[src/rtl/cpu_ctrl_pkg.sv]
// Shared control encodings for the multi-cycle RISC-V datapath.
// Holds the controller state enum, the opcodes the controller decodes and the
// mux-select / ALUOp encodings that the ALU decoder also consumes.
// Optional feature macro: MCFSM_JALR_EN adds the JALR / JALWB states.
package cpu_ctrl_pkg;

    // Controller states; JALR support only exists when the macro is defined
    typedef enum logic [3:0] {
        S_FETCH,
        S_DECODE,
        S_MEMADR,
        S_MEMREAD,
        S_MEMWB,
        S_MEMWRITE,
        S_EXECR,
        S_EXECI,
        S_ALUWB,
        S_JAL,
        S_BEQ
`ifdef MCFSM_JALR_EN
        ,
        S_JALR,
        S_JALWB
`endif
    } state_t;

    // Opcodes handled by the controller
    localparam logic [6:0] OP_LOAD  = 7'b0000011;
    localparam logic [6:0] OP_STORE = 7'b0100011;
    localparam logic [6:0] OP_RTYPE = 7'b0110011;
    localparam logic [6:0] OP_ITYPE = 7'b0010011;
    localparam logic [6:0] OP_JAL   = 7'b1101111;
    localparam logic [6:0] OP_BEQ   = 7'b1100011;
    localparam logic [6:0] OP_JALR  = 7'b1100111;

    // ALU operand A select
    localparam logic [1:0] SRCA_PC    = 2'b00;
    localparam logic [1:0] SRCA_OLDPC = 2'b01;
    localparam logic [1:0] SRCA_RD1   = 2'b10;

    // ALU operand B select
    localparam logic [1:0] SRCB_RD2  = 2'b00;
    localparam logic [1:0] SRCB_IMM  = 2'b01;
    localparam logic [1:0] SRCB_FOUR = 2'b10;

    // Result bus select
    localparam logic [1:0] RES_ALUOUT    = 2'b00;
    localparam logic [1:0] RES_DATA      = 2'b01;
    localparam logic [1:0] RES_ALURESULT = 2'b10;

    // ALUOp handed to the ALU decoder
    localparam logic [1:0] ALUOP_ADD  = 2'b00;
    localparam logic [1:0] ALUOP_SUB  = 2'b01;
    localparam logic [1:0] ALUOP_FUNC = 2'b10;

    // Raw per-state control word, before memory-ready gating and reset forcing
    typedef struct packed {
        logic       pc_update;
        logic       ir_write;
        logic       mem_write;
        logic       reg_write;
        logic       branch;
        logic       adr_src;
        logic [1:0] alu_src_a;
        logic [1:0] alu_src_b;
        logic [1:0] result_src;
        logic [1:0] alu_op;
    } ctrl_word_t;

endpackage

[src/rtl/main_control_fsm_if.sv]
// Controller <-> datapath signal bundle.
// The master modport is the controller side (drives selects and enables),
// the slave modport is the datapath/memory side.
interface main_control_fsm_if;

    logic [6:0] op;
    logic       mem_ready;
    logic       PCUpdate;
    logic       IRWrite;
    logic       MemWrite;
    logic       RegWrite;
    logic       Branch;
    logic       AdrSrc;
    logic [1:0] ALUSrcA;
    logic [1:0] ALUSrcB;
    logic [1:0] ResultSrc;
    logic [1:0] ALUOp;
    logic       instr_done;
    logic       illegal;

    modport master (
        input  op,
        input  mem_ready,
        output PCUpdate,
        output IRWrite,
        output MemWrite,
        output RegWrite,
        output Branch,
        output AdrSrc,
        output ALUSrcA,
        output ALUSrcB,
        output ResultSrc,
        output ALUOp,
        output instr_done,
        output illegal
    );

    modport slave (
        output op,
        output mem_ready,
        input  PCUpdate,
        input  IRWrite,
        input  MemWrite,
        input  RegWrite,
        input  Branch,
        input  AdrSrc,
        input  ALUSrcA,
        input  ALUSrcB,
        input  ResultSrc,
        input  ALUOp,
        input  instr_done,
        input  illegal
    );

endinterface

[src/rtl/main_ctrl_outputs.sv]
// Purely combinational state -> control word table for the main controller.
// Values here are the ungated Moore outputs; memory-ready gating of the fetch
// enables and reset forcing are applied by the top.
// Optional feature macro: MCFSM_JALR_EN adds the JALR / JALWB rows.
module main_ctrl_outputs
    import cpu_ctrl_pkg::*;
(
    input  state_t     state,
    output ctrl_word_t ctrl
);

    // Decode the current state into selects and enables; unlisted fields stay 0
    always_comb begin
        ctrl = '0;
        case (state)
            S_FETCH: begin
                ctrl.adr_src    = 1'b0;
                ctrl.alu_src_a  = SRCA_PC;
                ctrl.alu_src_b  = SRCB_FOUR;
                ctrl.alu_op     = ALUOP_ADD;
                ctrl.result_src = RES_ALURESULT;
                ctrl.ir_write   = 1'b1;
                ctrl.pc_update  = 1'b1;
            end
            S_DECODE: begin
                // Branch target OldPC + imm is parked in ALUOut here
                ctrl.alu_src_a = SRCA_OLDPC;
                ctrl.alu_src_b = SRCB_IMM;
                ctrl.alu_op    = ALUOP_ADD;
            end
            S_MEMADR: begin
                ctrl.alu_src_a = SRCA_RD1;
                ctrl.alu_src_b = SRCB_IMM;
                ctrl.alu_op    = ALUOP_ADD;
            end
            S_MEMREAD: begin
                ctrl.adr_src    = 1'b1;
                ctrl.result_src = RES_ALUOUT;
            end
            S_MEMWB: begin
                ctrl.result_src = RES_DATA;
                ctrl.reg_write  = 1'b1;
            end
            S_MEMWRITE: begin
                ctrl.adr_src    = 1'b1;
                ctrl.result_src = RES_ALUOUT;
                ctrl.mem_write  = 1'b1;
            end
            S_EXECR: begin
                ctrl.alu_src_a = SRCA_RD1;
                ctrl.alu_src_b = SRCB_RD2;
                ctrl.alu_op    = ALUOP_FUNC;
            end
            S_EXECI: begin
                ctrl.alu_src_a = SRCA_RD1;
                ctrl.alu_src_b = SRCB_IMM;
                ctrl.alu_op    = ALUOP_FUNC;
            end
            S_ALUWB: begin
                ctrl.result_src = RES_ALUOUT;
                ctrl.reg_write  = 1'b1;
            end
            S_JAL: begin
                // ALU computes OldPC + 4 for the link while ALUOut (target) loads PC
                ctrl.alu_src_a  = SRCA_OLDPC;
                ctrl.alu_src_b  = SRCB_FOUR;
                ctrl.alu_op     = ALUOP_ADD;
                ctrl.result_src = RES_ALUOUT;
                ctrl.pc_update  = 1'b1;
            end
            S_BEQ: begin
                ctrl.alu_src_a  = SRCA_RD1;
                ctrl.alu_src_b  = SRCB_RD2;
                ctrl.alu_op     = ALUOP_SUB;
                ctrl.result_src = RES_ALUOUT;
                ctrl.branch     = 1'b1;
            end
`ifdef MCFSM_JALR_EN
            S_JALR: begin
                // rs1 + imm goes straight from the ALU result into PC
                ctrl.alu_src_a  = SRCA_RD1;
                ctrl.alu_src_b  = SRCB_IMM;
                ctrl.alu_op     = ALUOP_ADD;
                ctrl.result_src = RES_ALURESULT;
                ctrl.pc_update  = 1'b1;
            end
            S_JALWB: begin
                ctrl.alu_src_a  = SRCA_OLDPC;
                ctrl.alu_src_b  = SRCB_FOUR;
                ctrl.alu_op     = ALUOP_ADD;
                ctrl.result_src = RES_ALURESULT;
                ctrl.reg_write  = 1'b1;
            end
`endif
            default: begin
                ctrl = '0;
            end
        endcase
    end

endmodule

[src/rtl/main_control_fsm.sv]
// Multi-cycle main controller for the shared RISC-V datapath.
// Holds the state register and next-state logic; the state -> control word
// table lives in main_ctrl_outputs. Memory accesses in FETCH, MEMREAD and
// MEMWRITE stall on mem_ready; every other state ignores it.
// Optional feature macro: MCFSM_JALR_EN adds jalr via the JALR / JALWB states;
// without it opcode 1100111 is reported as illegal.
module main_control_fsm
    import cpu_ctrl_pkg::*;
(
    input  logic                clk,
    input  logic                rst,
    main_control_fsm_if.master  bus
);

    state_t     state_q;
    state_t     state_d;
    ctrl_word_t table_w;
    logic       illegal_c;
    logic       instr_done_c;
    logic       fetch_ok;

    main_ctrl_outputs u_outputs (
        .state (state_q),
        .ctrl  (table_w)
    );

    // FETCH enables only fire on the cycle the memory returns the instruction
    assign fetch_ok = (state_q != S_FETCH) | bus.mem_ready;

    // State register; reset parks the controller in FETCH
    always_ff @(posedge clk) begin
        if (rst) begin
            state_q <= S_FETCH;
        end else begin
            state_q <= state_d;
        end
    end

    // Next-state selection plus the illegal-opcode and end-of-instruction flags
    always_comb begin
        state_d   = state_q;
        illegal_c = 1'b0;
        case (state_q)
            S_FETCH: begin
                if (bus.mem_ready) begin
                    state_d = S_DECODE;
                end
            end
            S_DECODE: begin
                case (bus.op)
                    OP_LOAD, OP_STORE: state_d = S_MEMADR;
                    OP_RTYPE:          state_d = S_EXECR;
                    OP_ITYPE:          state_d = S_EXECI;
                    OP_JAL:            state_d = S_JAL;
                    OP_BEQ:            state_d = S_BEQ;
`ifdef MCFSM_JALR_EN
                    OP_JALR:           state_d = S_JALR;
`endif
                    default: begin
                        state_d   = S_FETCH;
                        illegal_c = 1'b1;
                    end
                endcase
            end
            S_MEMADR: begin
                state_d = (bus.op == OP_LOAD) ? S_MEMREAD : S_MEMWRITE;
            end
            S_MEMREAD: begin
                if (bus.mem_ready) begin
                    state_d = S_MEMWB;
                end
            end
            S_MEMWB:    state_d = S_FETCH;
            S_MEMWRITE: begin
                if (bus.mem_ready) begin
                    state_d = S_FETCH;
                end
            end
            S_EXECR:    state_d = S_ALUWB;
            S_EXECI:    state_d = S_ALUWB;
            S_ALUWB:    state_d = S_FETCH;
            S_JAL:      state_d = S_ALUWB;
            S_BEQ:      state_d = S_FETCH;
`ifdef MCFSM_JALR_EN
            S_JALR:     state_d = S_JALWB;
            S_JALWB:    state_d = S_FETCH;
`endif
            default:    state_d = S_FETCH;
        endcase
        // Last cycle of an instruction is any cycle heading back to FETCH;
        // FETCH's own stall cycles are excluded by the state check
        instr_done_c = (state_d == S_FETCH) && (state_q != S_FETCH);
    end

    // Drive the datapath; reset forces every select and enable to 0
    always_comb begin
        bus.PCUpdate   = 1'b0;
        bus.IRWrite    = 1'b0;
        bus.MemWrite   = 1'b0;
        bus.RegWrite   = 1'b0;
        bus.Branch     = 1'b0;
        bus.AdrSrc     = 1'b0;
        bus.ALUSrcA    = 2'b00;
        bus.ALUSrcB    = 2'b00;
        bus.ResultSrc  = 2'b00;
        bus.ALUOp      = 2'b00;
        bus.instr_done = 1'b0;
        bus.illegal    = 1'b0;
        if (!rst) begin
            bus.PCUpdate   = table_w.pc_update & fetch_ok;
            bus.IRWrite    = table_w.ir_write & fetch_ok;
            bus.MemWrite   = table_w.mem_write;
            bus.RegWrite   = table_w.reg_write;
            bus.Branch     = table_w.branch;
            bus.AdrSrc     = table_w.adr_src;
            bus.ALUSrcA    = table_w.alu_src_a;
            bus.ALUSrcB    = table_w.alu_src_b;
            bus.ResultSrc  = table_w.result_src;
            bus.ALUOp      = table_w.alu_op;
            bus.instr_done = instr_done_c;
            bus.illegal    = illegal_c;
        end
    end

endmodule

[src/flat_wrapper.sv]
// flat-port wrapper written by rule: the top's interface ports become plain ports
module main_control_fsm_flat import cpu_ctrl_pkg::*;
  (clk, rst, bus_op, bus_mem_ready, bus_PCUpdate, bus_IRWrite, bus_MemWrite, bus_RegWrite, bus_Branch, bus_AdrSrc, bus_ALUSrcA, bus_ALUSrcB, bus_ResultSrc, bus_ALUOp, bus_instr_done, bus_illegal);
  main_control_fsm_if bus_i ();
  input  logic clk;
  input  logic rst;
  input wire logic [$bits(bus_i.op)-1:0] bus_op;
  input wire logic [$bits(bus_i.mem_ready)-1:0] bus_mem_ready;
  output wire logic [$bits(bus_i.PCUpdate)-1:0] bus_PCUpdate;
  output wire logic [$bits(bus_i.IRWrite)-1:0] bus_IRWrite;
  output wire logic [$bits(bus_i.MemWrite)-1:0] bus_MemWrite;
  output wire logic [$bits(bus_i.RegWrite)-1:0] bus_RegWrite;
  output wire logic [$bits(bus_i.Branch)-1:0] bus_Branch;
  output wire logic [$bits(bus_i.AdrSrc)-1:0] bus_AdrSrc;
  output wire logic [$bits(bus_i.ALUSrcA)-1:0] bus_ALUSrcA;
  output wire logic [$bits(bus_i.ALUSrcB)-1:0] bus_ALUSrcB;
  output wire logic [$bits(bus_i.ResultSrc)-1:0] bus_ResultSrc;
  output wire logic [$bits(bus_i.ALUOp)-1:0] bus_ALUOp;
  output wire logic [$bits(bus_i.instr_done)-1:0] bus_instr_done;
  output wire logic [$bits(bus_i.illegal)-1:0] bus_illegal;
  assign bus_i.op = bus_op;
  assign bus_i.mem_ready = bus_mem_ready;
  assign bus_PCUpdate = bus_i.PCUpdate;
  assign bus_IRWrite = bus_i.IRWrite;
  assign bus_MemWrite = bus_i.MemWrite;
  assign bus_RegWrite = bus_i.RegWrite;
  assign bus_Branch = bus_i.Branch;
  assign bus_AdrSrc = bus_i.AdrSrc;
  assign bus_ALUSrcA = bus_i.ALUSrcA;
  assign bus_ALUSrcB = bus_i.ALUSrcB;
  assign bus_ResultSrc = bus_i.ResultSrc;
  assign bus_ALUOp = bus_i.ALUOp;
  assign bus_instr_done = bus_i.instr_done;
  assign bus_illegal = bus_i.illegal;
  main_control_fsm u_core (.clk(clk), .rst(rst), .bus(bus_i));
endmodule
[config.mk]
export PLATFORM = ihp-sg13g2
export DESIGN_NAME = main_control_fsm_flat
export DESIGN_NICKNAME = d
export VERILOG_FILES = /design/src/rtl/cpu_ctrl_pkg.sv /design/src/rtl/main_control_fsm_if.sv /design/src/rtl/main_ctrl_outputs.sv /design/src/rtl/main_control_fsm.sv /design/src/flat_wrapper.sv
export SDC_FILE = /design/constraint.sdc
export NUM_CORES = 1
export LEC_CHECK = 0
export BUFFER_PORTS_ARGS = -buffer_cell sg13g2_buf_2
export CORE_AREA = 20 20 83 86
export DETAILED_ROUTE_END_ITERATION = 16
export DIE_AREA = 0 0 103 106
export HOLD_SLACK_MARGIN = 0.03
export PLACE_DENSITY = 0.55
export SLEW_MARGIN = 20
export SYNTH_ARGS = -nofsm -noshare
export SYNTH_HDL_FRONTEND = slang
export SYNTH_HIERARCHICAL = 1
export SYNTH_SLANG_ARGS = --single-unit
[constraint.sdc]
create_clock -name clk -period 1 [get_ports clk]
set_clock_uncertainty 0.1 [all_clocks]
set_input_delay 0.05 -clock clk [delete_from_list [all_inputs] [get_ports clk]]
set_output_delay 0.05 -clock clk [all_outputs]
set_load 0.02 [all_outputs]
==> impl_metrics.json <==
{
  "drive_gt1_share_pct": 50.7,
  "crit_family": "simple AND/OR/NAND/NOR gates",
  "synthCells": 98,
  "io_buffers": 25,
  "required_ps": 850,
  "power_density_mw_per_mm2": 257,
  "critPathKind": "reg2out",
  "rows": 16,
  "place.gp.congestion": 0.518,
  "synth_area_leaders": "dfrbpq_1 (18%), nor2b_1 (12%), nor3_1 (9.9%), nor2_1 (7.3%), a21oi_1 (3.3%)",
  "worst_slew_pin_slew_ps": 186,
  "max_stage_delay_ps": 190,
  "ios": 26,
  "clk_latency_ps": 140,
  "violations": "negative setup slack",
  "power.leakage_nw": 132,
  "ys_ff_latch": 4,
  "netlist_top_cells_count": "nor2b_1 (15), nor3_1 (12), nor2_1 (11)",
  "die-height_um": 106,
  "cts-root-buf": "buf_2",
  "grt_pass1_vias": 814,
  "dp_hpwl_mm": 2.38,
  "crit_fanout": 3,
  "rsz0062_at_grt": "yes",
  "syn_area_per_cell_um2": 11.2,
  "syn_to_final_growth_pct": 75.2,
  "antenna_found_initial": 0,
  "viasPerCell": 5.43,
  "outcome": "finished with violations",
  "slowest_stage": "dfrbpq_2",
  "nNetsFinal": 161,
  "largest_reg_flops": 4,
  "reg.largest.list": "u_core/state_q (4)",
  "n_tap_cell": 0,
  "cp_data_arrival_time_ps": 1020,
  "start_util_pct": 29.1,
  "drt_iter0_markers": 58,
  "track_usage_pct": 4.00,
  "vias": 815,
  "post-route-min-period_ps": 1170,
  "cp_num_buf_inv": 1,
  "drt_wl_total_mm": 3.11,
  "yosysTopAreaCellShare_pct": 17.9,
  "synth.distinct_cells": 30,
  "die_w_um": 103,
  "core_area_mm2": 0.00377,
  "numCtsBuffers": 3,
  "clock-sinks": 4,
  "cts_htree_levels": 1,
  "finalHoldViolCount": 0,
  "worst_slew_margin_rel_pct": 92.6,
  "drv_fanout": 0,
  "yosysTopAreaCell": "dfrbpq_1",
  "slew_violations": 0,
  "layout.cells.non_filler": 150,
  "dr.pass1.iters": 5,
  "cts_tree": "built",
  "antenna_left": 0,
  "place_inst": 140,
  "yosysSeqAreaShare_pct": 17.9,
  "wl_per_cell_um": 20.7,
  "largest-register": "u_core/state_q",
  "grt-ovfl-total": 0,
  "cap_violations": 0,
  "clk_path_buf_depth": 2,
  "fmax_mhz": 856,
  "hold_path_class": "in2reg",
  "antennaDiodeCount": 0,
  "syn_area_mm2": 0.00110,
  "path_cells": "nand2b_2 -> or3_1 -> o21ai_1 -> a22oi_1 -> and4_1 -> buf_8",
  "timing.final.ws_setup_ps": -168,
  "cp-end-kind": "output pin",
  "startpoint_type": "register",
  "tns_ps": -1430,
  "yosysMostFrequentCell": "nor2b_1",
  "synth_warnings": 5,
  "fp.dieArea_mm2": 0.0109,
  "timing.final.crit_share_pct": 117,
  "synthFlopType": "dfrbpq_1",
  "clk_pin_slew_ps": 30,
  "grt_pass1_wl_mm": 4.89,
  "nFillCells": 232,
  "grt_max_degree": 9,
  "ir_drop_v": 0.00327,
  "drc": 0,
  "setup_violations": 18
}
==> final timing paths <==
kind	slack [ps]	endpoint	cells after the start	from
hold / removal	110	u_core/state_q[0]	3	rst
setup / recovery	-170	bus_instr_done	6	u_core/state_q[1]
hold reg to reg	420	u_core/state_q[0]	3	u_core/state_q[3]
setup reg to reg	-30	u_core/state_q[1]	6	u_core/state_q[1]
==> cell usage in the layout (no fill, tap or decap) <==
cell type | Yosys | layout
a21o_1 | 1 | 1
a21oi_1 | 4 | 3
a21oi_2 | 0 | 1
a221oi_1 | 1 | 1
a22oi_1 | 3 | 3
and2_1 | 3 | 3
and3_1 | 1 | 1
and4_1 | 1 | 1
buf_1 | 5 | 16
buf_2 | 0 | 21
buf_8 | 1 | 18
dfrbpq_2 | 0 | 4
inv_1 | 6 | 4
inv_2 | 0 | 2
mux2_1 | 1 | 1
nand2_1 | 3 | 1
nand2_2 | 1 | 3
nand2b_1 | 4 | 4
nand2b_2 | 1 | 1
nand3_1 | 2 | 2
nor2_1 | 11 | 8
nor2_2 | 2 | 5
nor2b_1 | 15 | 3
nor2b_2 | 0 | 12
nor3_1 | 12 | 6
nor3_2 | 1 | 7
nor4_1 | 2 | 1
nor4_2 | 1 | 2
o21ai_1 | 4 | 4
or2_1 | 2 | 2
or3_1 | 1 | 1
tiehi | 1 | 4
xnor2_1 | 2 | 2
xor2_1 | 2 | 2
==> area by class of cell <==
cell class / instances / area, um^2 / share of cell area, %
multi-input cells: 81 / 924 / 48.0
inverters: 6 / 36.3 / 1.89
flip-flops and latches: 4 / 203 / 10.6
repair buffers: 51 / 697 / 36.2
clock buffers: 4 / 34.5 / 1.79
tie cells: 4 / 29.0 / 1.51
==> cell families after synthesis <==
logic type	count (synthesis)	synth area share, %
flip-flops	4	17.9
buffers and inverters	12	8.43
other	1	0.661
AO/OA/AOI/OAI	13	12.1
multiplexers	1	1.65
AND/OR/NAND/NOR	63	54.1
XOR/XNOR	4	5.29
==> stage by stage <==
step | util, % | cell area [um^2] | hold slack, ps | worst slack (ps) | total power, mW
after CTS | 43.5 | 1640 | 114 | -163 | 0.470
after global placement | 38.1 | 1440 | 240 | -17.9 | 0.339
after detailed placement | 38.1 | 1440 | 243 | -36.1 | 0.341
after floorplan | - | 1120 | 161 | 5.70 | 0.299
after global routing | 51.0 | 1920 | 121 | -232 | 0.519
final | 51.0 | 1920 | 112 | -168 | 0.494
==> worst min-delay path: cells and delay by family <==
kind                   cells  cell delay [ps]
AND/OR/NAND/NOR            1               50
buffers and inverters      2              220
==> layer usage <==
metal	wire, um	track usage (%)
Metal4	115	0
Metal2	1720	10.9
Metal3	1270	5.89
Metal5	3	0
==> timing repair <==
item	4_1_cts	5_1_grt
setup endpoints to repair	19	19
setup buffers	3	3
pin swaps	1	6
hold buffers	0	0
resized for setup	25	33
==> report_power, final <==
part           internal [mW]  switching, mW
Combinational         0.0791         0.0753
Clock                 0.0699         0.0466
Sequential             0.221        0.00205
(Power assumes the default switching activity.)
